`src/rtl/uart_mem_transfer_ctrl_if.sv`:
```
// Bundle of the UART word-layer, memory-port and core-start signals seen by the
// load/run/dump sequencer. The master side is the sequencer itself.
interface uart_mem_transfer_ctrl_if #(
  parameter int unsigned DATA_WIDTH = 12,
  parameter int unsigned ADDR_WIDTH = 8
);
  logic                  rx_done;
  logic [DATA_WIDTH-1:0] rx_data;
  logic                  new_rx_data;
  logic                  tx_ready;
  logic                  tx_start_n;
  logic [DATA_WIDTH-1:0] tx_data;
  logic [ADDR_WIDTH-1:0] mem_addr;
  logic                  mem_we;
  logic [DATA_WIDTH-1:0] mem_wdata;
  logic [DATA_WIDTH-1:0] mem_rdata;
  logic                  proc_start;
  logic                  proc_done;
  logic                  busy;
  logic                  err;

  modport master (
    input  rx_done, rx_data, new_rx_data, tx_ready, mem_rdata, proc_done,
    output tx_start_n, tx_data, mem_addr, mem_we, mem_wdata, proc_start, busy, err
  );

  modport slave (
    output rx_done, rx_data, new_rx_data, tx_ready, mem_rdata, proc_done,
    input  tx_start_n, tx_data, mem_addr, mem_we, mem_wdata, proc_start, busy, err
  );
endinterface

```
`src/rtl/uart_mem_transfer_ctrl.sv`:
```
// Load/run/dump sequencer: stores received UART words into shared memory, starts
// the cores, waits for them, then streams a memory window back out through the
// encoder's active-low start handshake.
module uart_mem_transfer_ctrl #(
  parameter int unsigned DATA_WIDTH = 12,
  parameter int unsigned ADDR_WIDTH = 8,
  parameter int unsigned LOAD_BASE  = 0,
  parameter int unsigned LOAD_WORDS = 4,
  parameter int unsigned DUMP_BASE  = 0,
  parameter int unsigned DUMP_WORDS = 4
) (
  input logic                     clk,
  input logic                     rst,
  uart_mem_transfer_ctrl_if.master bus
);

  localparam int unsigned CntW = ADDR_WIDTH + 1;
  localparam logic [CntW-1:0]       LoadLast = CntW'(LOAD_WORDS - 1);
  localparam logic [CntW-1:0]       DumpLast = CntW'(DUMP_WORDS - 1);
  localparam logic [ADDR_WIDTH-1:0] LoadBase = ADDR_WIDTH'(LOAD_BASE);
  localparam logic [ADDR_WIDTH-1:0] DumpBase = ADDR_WIDTH'(DUMP_BASE);

  typedef enum logic [3:0] {
    StIdle, StLWait, StLWrite, StLDone, StRun,
    StDAddr, StDData, StDStart, StDGap, StDWait
  } state_e;

  state_e                state_q, state_d;
  logic [CntW-1:0]       cnt_q, cnt_d;
  logic [ADDR_WIDTH-1:0] addr_q, addr_d;
  logic [DATA_WIDTH-1:0] tx_data_q, tx_data_d;
  logic                  err_q, err_d;
  logic                  first_q;  // high only in the first D_DATA cycle

  // Next-state, counter, address and error-flag logic.
  always_comb begin
    state_d   = state_q;
    cnt_d     = cnt_q;
    addr_d    = addr_q;
    tx_data_d = tx_data_q;
    err_d     = err_q;
    unique case (state_q)
      StIdle: begin
        cnt_d  = '0;
        addr_d = LoadBase;
        if (bus.new_rx_data) state_d = StLWait;
      end
      StLWait: begin
        // Address is set up here so it is stable during the write cycle.
        if (bus.rx_done) begin
          state_d = StLWrite;
          addr_d  = LoadBase + cnt_q[ADDR_WIDTH-1:0];
        end
      end
      StLWrite: begin
        if (cnt_q == LoadLast) begin
          state_d = StLDone;
        end else begin
          cnt_d   = cnt_q + CntW'(1);
          state_d = StLWait;
        end
      end
      StLDone: begin
        cnt_d   = '0;
        state_d = StRun;
      end
      StRun: begin
        if (bus.rx_done) err_d = 1'b1;
        if (bus.proc_done) begin
          state_d = StDAddr;
          addr_d  = DumpBase + cnt_q[ADDR_WIDTH-1:0];
        end
      end
      StDAddr: state_d = StDData;
      StDData: begin
        // Synchronous read: data for the D_ADDR address is valid now.
        if (first_q) tx_data_d = bus.mem_rdata;
        if (bus.tx_ready && !bus.new_rx_data) state_d = StDStart;
      end
      StDStart: state_d = StDGap;
      StDGap: begin
        if (bus.rx_done || bus.new_rx_data) err_d = 1'b1;
        state_d = StDWait;
      end
      StDWait: begin
        if (bus.rx_done || bus.new_rx_data) err_d = 1'b1;
        if (bus.tx_ready) begin
          if (cnt_q == DumpLast) begin
            state_d = StIdle;
          end else begin
            cnt_d   = cnt_q + CntW'(1);
            addr_d  = DumpBase + cnt_d[ADDR_WIDTH-1:0];
            state_d = StDAddr;
          end
        end
      end
      default: state_d = StIdle;
    endcase
  end

  // State and datapath registers with synchronous reset.
  always_ff @(posedge clk) begin
    if (rst) begin
      state_q   <= StIdle;
      cnt_q     <= '0;
      addr_q    <= '0;
      tx_data_q <= '0;
      err_q     <= 1'b0;
      first_q   <= 1'b0;
    end else begin
      state_q   <= state_d;
      cnt_q     <= cnt_d;
      addr_q    <= addr_d;
      tx_data_q <= tx_data_d;
      err_q     <= err_d;
      first_q   <= (state_q == StDAddr);
    end
  end

  assign bus.mem_we     = (state_q == StLWrite);
  assign bus.mem_wdata  = (state_q == StLWrite) ? bus.rx_data : '0;
  assign bus.mem_addr   = addr_q;
  assign bus.proc_start = (state_q == StLDone);
  assign bus.tx_start_n = (state_q != StDStart);
  assign bus.tx_data    = tx_data_q;
  assign bus.busy       = (state_q != StIdle);
  assign bus.err        = err_q;

endmodule

```
`src/flat_wrapper.sv`:
```
// flat-port wrapper written by rule: the top's interface ports become plain ports
module uart_mem_transfer_ctrl_flat 
#(
  parameter int unsigned DATA_WIDTH = 12,
  parameter int unsigned ADDR_WIDTH = 8,
  parameter int unsigned LOAD_BASE  = 0,
  parameter int unsigned LOAD_WORDS = 4,
  parameter int unsigned DUMP_BASE  = 0,
  parameter int unsigned DUMP_WORDS = 4
)
  (clk, rst, bus_rx_done, bus_rx_data, bus_new_rx_data, bus_tx_ready, bus_mem_rdata, bus_proc_done, bus_tx_start_n, bus_tx_data, bus_mem_addr, bus_mem_we, bus_mem_wdata, bus_proc_start, bus_busy, bus_err);
  uart_mem_transfer_ctrl_if #(.DATA_WIDTH(DATA_WIDTH), .ADDR_WIDTH(ADDR_WIDTH)) bus_i ();
  input logic clk;
  input logic rst;
  input wire logic [$bits(bus_i.rx_done)-1:0] bus_rx_done;
  input wire logic [$bits(bus_i.rx_data)-1:0] bus_rx_data;
  input wire logic [$bits(bus_i.new_rx_data)-1:0] bus_new_rx_data;
  input wire logic [$bits(bus_i.tx_ready)-1:0] bus_tx_ready;
  input wire logic [$bits(bus_i.mem_rdata)-1:0] bus_mem_rdata;
  input wire logic [$bits(bus_i.proc_done)-1:0] bus_proc_done;
  output wire logic [$bits(bus_i.tx_start_n)-1:0] bus_tx_start_n;
  output wire logic [$bits(bus_i.tx_data)-1:0] bus_tx_data;
  output wire logic [$bits(bus_i.mem_addr)-1:0] bus_mem_addr;
  output wire logic [$bits(bus_i.mem_we)-1:0] bus_mem_we;
  output wire logic [$bits(bus_i.mem_wdata)-1:0] bus_mem_wdata;
  output wire logic [$bits(bus_i.proc_start)-1:0] bus_proc_start;
  output wire logic [$bits(bus_i.busy)-1:0] bus_busy;
  output wire logic [$bits(bus_i.err)-1:0] bus_err;
  assign bus_i.rx_done = bus_rx_done;
  assign bus_i.rx_data = bus_rx_data;
  assign bus_i.new_rx_data = bus_new_rx_data;
  assign bus_i.tx_ready = bus_tx_ready;
  assign bus_i.mem_rdata = bus_mem_rdata;
  assign bus_i.proc_done = bus_proc_done;
  assign bus_tx_start_n = bus_i.tx_start_n;
  assign bus_tx_data = bus_i.tx_data;
  assign bus_mem_addr = bus_i.mem_addr;
  assign bus_mem_we = bus_i.mem_we;
  assign bus_mem_wdata = bus_i.mem_wdata;
  assign bus_proc_start = bus_i.proc_start;
  assign bus_busy = bus_i.busy;
  assign bus_err = bus_i.err;
  uart_mem_transfer_ctrl #(.DATA_WIDTH(DATA_WIDTH), .ADDR_WIDTH(ADDR_WIDTH), .LOAD_BASE(LOAD_BASE), .LOAD_WORDS(LOAD_WORDS), .DUMP_BASE(DUMP_BASE), .DUMP_WORDS(DUMP_WORDS)) u_core (.clk(clk), .rst(rst), .bus(bus_i));
endmodule
```
`config.mk`:
```
export PLATFORM = asap7
export DESIGN_NAME = uart_mem_transfer_ctrl_flat
export DESIGN_NICKNAME = d
export VERILOG_FILES = /design/src/rtl/uart_mem_transfer_ctrl_if.sv /design/src/rtl/uart_mem_transfer_ctrl.sv /design/src/flat_wrapper.sv
export SDC_FILE = /design/constraint.sdc
export NUM_CORES = 1
export LEC_CHECK = 0
export BUFFER_PORTS_ARGS = -buffer_cell BUFx4_ASAP7_75t_R
export CAP_MARGIN = 40
export CORE_AREA = 3 3 14.8 15
export CORNER = TC
export DETAILED_ROUTE_END_ITERATION = 7
export DIE_AREA = 0 0 17.8 18
export PLACE_DENSITY = 0.51
export SLEW_MARGIN = 20
export SYNTH_ARGS = -nofsm -noshare
export SYNTH_HDL_FRONTEND = slang
export SYNTH_SLANG_ARGS = --single-unit
```
`constraint.sdc`:
```
# times in ps, capacitances in fF
create_clock -name clk -period 434 [get_ports clk]
set_clock_uncertainty 10 [all_clocks]
set_input_delay 65.1 -clock clk [delete_from_list [all_inputs] [get_ports clk]]
set_output_delay 65.1 -clock clk [all_outputs]
set_load 5 [all_outputs]
```
* Word level (Yosys, flattened, before mapping)
Index checks and enable logic that the tools add are counted.
** Storage, ports and cells
- Memory bits (read-only) :: 0
- Latch bits :: 0
- Word-level logic and storage cells :: 61
- Flip-flop bits (word level) :: 35
- Bits in writable memories :: 0
- Memories kept :: 0
- Bits of input ports :: 30
- Output and inout port bits :: 37
** Operators by class
- Divide/modulo/power cells :: 0
- Reductions and logical operators :: 15
- Multiplexer cells :: 20
- $mul :: 0
- Shift operators :: 0
- Add/subtract/negate cells :: 1
- Magnitude comparators :: 0
- Bitwise logic cells :: 0
- Equal/unequal tests :: 19
** Operator list (count)
- one-hot mux 4 bit (10 select lines) :: 1
- two-way mux 8 bit :: 4
- one-hot mux 8 bit (4 select lines) :: 1
- one-hot mux 9 bit (3 select lines) :: 1
- two-way mux 4 bit :: 5
- two-way mux 9 bit :: 2
- equality test 4 x 3 -> 1 bit (second input constant) :: 4
- two-way mux 12 bit :: 1
- != test 2 bit (second input constant) :: 6
- AND reduction 5 bit :: 2
- adder 9 x 1 -> 9 bit (second input constant) :: 1
- equality test 9 x 2 -> 1 bit (second input constant) :: 1
- equality test 4 x 2 -> 1 bit (second input constant) :: 2
- equality test 4 bit (second input constant) :: 2
- nonzero test 4 bit :: 2
- equality test 4 x 1 -> 1 bit (second input constant) :: 1
- logical NOT 4 bit :: 1
- != test 2 x 1 -> 1 bit (second input constant) :: 2
- != test 4 x 3 -> 1 bit (second input constant) :: 1
- AND reduction 2 bit :: 2
- OR reduction 2 bit :: 2
- two-way mux 3 bit :: 1
- AND reduction 3 bit :: 1
- nonzero test 3 bit :: 1
- 7 further kinds :: 8

* Longest topological paths before layout
Gate-level depths: netlist of run 1.
- Word-level depth :: 4
- Mapped depth :: 7
- Mapped depth without buffers :: 5

* Worst setup path before layout of run 1
No wires, ideal clock.
- Path type :: register -> output
- From :: reg u_core.state_q[3]
- To :: out bus_mem_wdata[0]
- Data arrival time :: 247.6 ps
- Data required time :: 358.9 ps
- Cell stages (with the launch flop) :: 7
- Path buffers :: 2
- Path slack :: 111.3 ps
- Cells stage by stage :: DFFHQNx1 BUFx3 NAND2x1 OR3x1 INVx1 BUFx2 AND2x2
** On the way
- Cells in the longest elaborated chain, start to end :: 2
** Ends and longest elaborated chain
- start: declaration :: RTL line uart_mem_transfer_ctrl.sv:28 : state_e state_q, state_d;
- start signal: assignment :: RTL line uart_mem_transfer_ctrl.sv:104 : state_q <= StIdle;
- start signal: assignment :: RTL line uart_mem_transfer_ctrl.sv:111 : state_q <= state_d;
- equality test 4 x 2 -> 1 bit
- net bus_mem_we :: RTL line flat_wrapper.sv:24 : output wire logic [$bits(bus_i.mem_we)-1:0] bus_mem_we;
- two-way mux 12 bit :: RTL line uart_mem_transfer_ctrl.sv:121 : assign bus.mem_wdata = (state_q == StLWrite) ? bus.rx_data : '0;
- end: declaration :: RTL line flat_wrapper.sv:25 : output wire logic [$bits(bus_i.mem_wdata)-1:0] bus_mem_wdata;
The timed path passes the listed nets, and every way through them passes these cells.

* Final worst setup path of run 1
- From :: reg u_core.state_q[0]
- To :: out bus_mem_wdata[2]
** On the way
- Cells in the longest elaborated chain, start to end :: 2
** Ends and longest elaborated chain (RTL line)
- equality test 4 x 2 -> 1 bit :: uart_mem_transfer_ctrl.sv:121
- two-way mux 12 bit :: uart_mem_transfer_ctrl.sv:121
Every way passes these cells.

==> summary.txt, run 1 <==
Detailed routing
  – Routed vias/inst: approximately 6.2
  – Drt wl/cell: around 2.1 um
  – Residual DRC count: 0
  – Number of DRC markers in iteration 0: 65
  – Via Count: ~2600
  – Final WL: 892 um
  – Number of iterations in the first detailed-routing pass: 3
  – ANT nets after route: 0

STA
  – Setup Viol. Count Final: 0
  – Max-slew headroom: around two fifths
  – Final hold vios: 0
  – RSZ-0062 raised after global routing: no
  – Pins Over Slew Limit: 0
  – Fmax: roughly 2.5 GHz
  – Period minus WS final: between 300 and 400 ps
  – Final Cycle Share: 91.5%
  – Final setup TNS: 0 ps
  – Slew @ Worst Pin: slightly below 200 ps
  – Setup ws final: roughly 37 ps

Global routing
  – Largest net degree at the start of global routing: 29
  – First-pass GRT wire length: approximately 1.4 mm
  – GR Overflow Total: 0
  – GRT Total Usage: under 10%
  – Vias in the first global route: between 2000 and 3000

Placement
  – Final GP Congestion: approximately 0.54
  – Cell Area, Placed: slightly above 40 um^2
  – HPWL Detailed: roughly 710 um
  – Dpl ws: roughly 96 ps
  – Port Buf Inserts: 66

Synth
  – Yosys top cell area share: between 30% and 40%
  – Cell variety after synth: 36
  – Yosys warns: 1
  – Mapped cell area: around 34 um^2
  – Post-synth top area cell: DFFHQNx1
  – Synth Register Bits: 35
  – Main area contributors after synthesis: DFFHQNx1 30%, OA211x2 9.3%, OA21x2 5.7%
  – Syn Nets: approximately 310
  – Sequential share of the synthesized area: a little under a third
  – Cells after Synth: ~280
  – Avg Cell Area, Syn: ~0.12 um^2

Floorplanning
  – Initial core utilization: 24.7%
  – Num ports: 67
  – Row cnt: 43
  – Die Y: between 15 and 20 um
  – Die width: approximately 18 um
  – Die area: between 300 and 400 um^2
  – Core ar.: 137 um^2

Layout
  – Design area: approximately 42 um^2
  – Commonest non-fill, non-tap cell in the layout: BUFx4
  – Final-stage net count: 366
  – Share of layout cells above drive strength 1: approximately 50%
  – N_diodes: 0
  – Layout overhead on the synthesized area: 25.5%
  – Commonest cells after routing, fill and taps aside: 71 x BUFx4, 43 x INVx1, 35 x DFFHQNx1, 27 x OA211x2, 21 x NAND2x1

Setup path
  – Critical Path Most Common Cell: INVx1
  – Crit path max-delay family: buffers and inverters
  – Critical path cell sequence: INVx1, OR3x1, INVx1, AND2x2, BUFx4
  – Crit path DAT: between 300 and 400 ps
  – Critical Path Sink Type: output pin
  – Critical Path RT: 359 ps
  – CP Max Fanout: 13
  – Crit Path Class: flip-flop to output pin
  – CP bufs+invs: 3
  – Slowest stage delay, CP: 84 ps
  – R2R Setup Slk: 97 ps
  – Slowest cell on the critical path: DFFHQNx1
  – CP Launch Type: flip-flop

Clock tree
  – Cts hold-fix bufs: 0
  – Post_cts resized: 0
  – Setup bufs post-CTS: 0
  – CTS sink cnt: 35
  – CTS max path bufs: 2
  – Root Buffer Master: BUFx4
  – CTS buffer count: 5
  – Clock Latency Late Sink: ~56 ps
  – CTS tree: built
  – Reg clk slew, reported paths: approximately 23 ps
  – CTS H-tree depth: 2

Pwr
  – Peak VDD IR: around 0.0019 V
  – Cell leakage power: around 43 nW
  – Power density over the cells: approximately 9500 nW/um^2
  – Final Power: 0.402 mW

Worst hold path
  – Worst min path class: input port to flip-flop

Run status
  – Outcome: complete, no violations

Job
  – Max_cap viols: 0
routing by layer:
metal,track usage [%],wire length (um)
M2,6.97,354
M3,5.55,347
M4,3.18,154
M5,1.01,35
M6,0,0
M7,0,0
final timing paths:
path,start,to,cells after the start
max,u_core.state_q[0],bus_mem_wdata[2],5
min,rst,u_core.bus.mem_addr[7],2
max reg2reg,u_core.state_q[0],u_core.cnt_q[7],4
min reg2reg,u_core.bus.mem_addr[4],u_core.bus.mem_addr[4],2
worst register-to-register path, stage by stage, from the launching register on:
cell and delay [ps]:
DFFHQNx1 82, OR4x1 94, AOI21x1 59, AND5x1 55, OA31x2 28
report_power, final:
group / total, mW / switching (mW) / internal (mW)
Sequential: 0.124 / 0.00838 / 0.115
Combinational: 0.214 / 0.115 / 0.0984
Clock: 0.0641 / 0.0327 / 0.0315
through the flow:
stage / utilization, % / hold WS, ps / std cells
floorplan: - / 56.5 / 279
global placement: 30.4 / 58.3 / 415
detailed placement: 30.4 / 58.2 / 415
CTS: 31.0 / 26.9 / 423
global route: 31.0 / 26.9 / 423
finish: 31.0 / 27.2 / 423
kinds of logic (layout without fill, tap and decap cells):
logic type	after synthesis	in the layout	share of synthesized area [%]
and+or+nand+nor	102	102	28.7
xor gates and xnor gates	3	3	1.42
buffers and inverters	65	123	11.4
DFF	35	35	30.2
AOI/OAI and AO/OA	74	74	28.2
synth_stat cells, drive strengths merged:
library cell,n
AND2,18
AND3,9
AND4,8
AND5,7
AO21,4
AO211,1
AO221,1
AOI21,2
AOI211,5
AOI221,1
BUF,22
DFFHQN,35
INV,43
NAND2,21
NAND3,1
NOR2,14
OA21,19
OA211,27
OA31,7
OA33,1
OAI21,5
OAI22,1
OR2,7
OR3,11
OR4,3
OR5,3
XNOR2,2
XOR2,1
layout make-up:
class,count,area (um^2)
Sequential cell,35,10.2
Multi-Input combinational cell,179,19.7
Fill cell,649,94.3
Inverter,43,1.88
Timing Repair Buffer,72,7.26
Tap cell,86,2.51
Clock buffer,8,0.816
registers in the layout (all words and copies together), names as in the netlist:
signal	cells
u_core.bus.tx_data	12
u_core.cnt_q	9
u_core.first_q	1
u_core.bus.mem_addr	8
u_core.state_q	4
u_core.bus.err	1
No activity file was read; power rests on OpenSTA's default activity.
==> inputs of run 2 (changes only) <==
--- a/config.mk
+++ b/config.mk
@@ -5,12 +5,13 @@
 export SDC_FILE = /design/constraint.sdc
 export NUM_CORES = 1
 export LEC_CHECK = 0
+export ABC_CLOCK_PERIOD_IN_PS = 434
 export BUFFER_PORTS_ARGS = -buffer_cell BUFx4_ASAP7_75t_R
 export CAP_MARGIN = 40
-export CORE_AREA = 3 3 14.8 15
+export CORE_AREA = 3 3 16.1 13.7
 export CORNER = TC
 export DETAILED_ROUTE_END_ITERATION = 7
-export DIE_AREA = 0 0 17.8 18
+export DIE_AREA = 0 0 19.1 16.7
 export PLACE_DENSITY = 0.51
 export SLEW_MARGIN = 20
 export SYNTH_ARGS = -nofsm -noshare
==> run 2 against run 1 <==
Net effect:
- register-to-register slack better by 9.8 ps
- first-iteration DRC count increased by 52%
- highest routed layer unchanged
- sequential power hardly changed
- fmax fell by 0.20%
==> summary.txt, run 2 (synthesis results as in run 1) <==
Detailed routing
  – ANT nets after route: 0
  – Number of iterations in the first detailed-routing pass: 2
  – Wl on M2: roughly 360 um
  – Residual DRC count: 0
  – Via Count: between 2000 and 3000
  – Number of DRC markers in iteration 0: just under 100
  – Routed vias/inst: between 6 and 7
  – M3 Wirelength: 320 um
  – Routed wl M4: approximately 160 um
  – Drt wl/cell: 2.17 um
  – Top sig layer: M5
  – Final WL: approximately 900 um

Layout
  – N_diodes: 0
  – Commonest cells after routing, fill and taps aside: 71 x BUFx4, 43 x INVx1, 35 x DFFHQNx1, 27 x OA211x2, 21 x NAND2x1
  – Commonest non-fill, non-tap cell in the layout: BUFx4
  – Number of flip-flops under the largest register name: 12
  – Final-stage net count: 367
  – Design area: 42.1 um^2
  – Share of layout cells above drive strength 1: about 50%
  – Post-Layout Cell Count: between 400 and 500
  – Final core occ: between 30% and 40%
  – Layout overhead on the synthesized area: 24.6%

Pwr
  – Internal power: roughly 0.24 mW
  – Combinational power share: a little over half
  – Power density over the cells: about 9500 nW/um^2
  – Final Power: 0.400 mW
  – Sequential share of power: slightly above 30%
  – Peak VDD IR: 0.00192 V
  – Cell leakage power: approximately 43 nW
  – Clock Power Share: between 15 and 20%
  – Sw Pwr: about 0.16 mW
  – Sw Share: between 40 and 50%

Setup path
  – Critical Path Sink Type: output pin
  – Crit Path Class: flip-flop to output pin
  – Critical Path RT: 359 ps
  – CP Launch Type: flip-flop
  – Crit path DAT: between 300 and 400 ps
  – CP Max Fanout: 13

Clock tree
  – CTS buffer count: 5
  – CTS max path bufs: 2
  – Root Buffer Master: BUFx4
  – CTS tree: built
  – Reg clk slew, reported paths: between 20 and 25 ps
  – CTS sink cnt: 35
  – Setup bufs post-CTS: 0
  – CTS H-tree depth: 2
  – Cts hold-fix bufs: 0
  – Clock Latency Late Sink: around 57 ps
  – Post_cts resized: 0

Run status
  – Outcome: complete, no violations

Floorplanning
  – Die width: between 15 and 20 um
  – Core ar.: between 100 and 150 um^2
  – Die Y: roughly 17 um
  – Num ports: 67
  – Die area: about 320 um^2
  – Row cnt: 38
  – Initial core utilization: roughly 25%

Placement
  – Placed cells: about 400
  – Final GP Congestion: about 0.54
  – Dpl ws: approximately 100 ps
  – Port Buf Inserts: 66
  – Cell Area, Placed: slightly above 40 um^2
  – HPWL Detailed: between 700 and 800 um

Global routing
  – First-pass GRT wire length: approximately 1.4 mm
  – Largest net degree at the start of global routing: 25
  – GR Overflow Total: 0
  – GRT Total Usage: between 3 and 4%
  – Vias in the first global route: about 2500

STA
  – Max-slew headroom: between 30% and 40%
  – Final hold vios: 0
  – Pins Over Slew Limit: 0
  – Final setup TNS: 0 ps
  – Hold_ws: roughly 26 ps
  – Slew @ Worst Pin: 206 ps
  – Period minus WS final: roughly 400 ps
  – RSZ-0062 raised after global routing: no
  – Final Cycle Share: between 90% and 100%
  – Fmax: roughly 2.5 GHz
  – Setup Viol. Count Final: 0
  – Setup ws final: 36.0 ps

Worst hold path
  – Worst min path class: input port to flip-flop

Job
  – Max_cap viols: 0
==> run 2: power groups by stage <==
stage               Clock [mW]  Combinational [mW]  Sequential [mW]
floorplan                    0               0.174            0.125
global placement             0               0.217            0.128
finish                  0.0605               0.216            0.123
CTS                     0.0618               0.217            0.124
detailed placement           0               0.217            0.128
global route            0.0660               0.228            0.124
==> run 2: final timing paths <==
path                startpoint                      to  slack, ps  cells past startpoint
max          u_core.state_q[0]        bus_mem_wdata[4]         36                      5
min                        rst  u_core.bus.mem_addr[3]         26                      2
max reg2reg  u_core.state_q[3]  u_core.bus.tx_data[11]        106                      5
min reg2reg     u_core.bus.err          u_core.bus.err         58                      2
==> run 2: critical path: stages (launching register included) <==
cell      delay, ps
DFFHQNx1         81
INVx1            31
OR3x1            43
INVx1            44
AND2x2           33
BUFx4            29
==> run 2: cell type report <==
cell class	instances	area [um^2]
clock buffer	6	0.583
multi-input combinational	179	19.7
timing repair buffer	73	7.35
tap	76	2.22
inverter	43	1.88
fill	626	92.0
clock inverter	2	0.146
sequential	35	10.2
==> run 2: layer usage <==
layer  up-vias  GRT usage (%)
M1        1082              -
M2        1381           7.51
M3         171           4.94
M4          31           2.97
M5           0           1.67
M6           0              0
M7           -              0
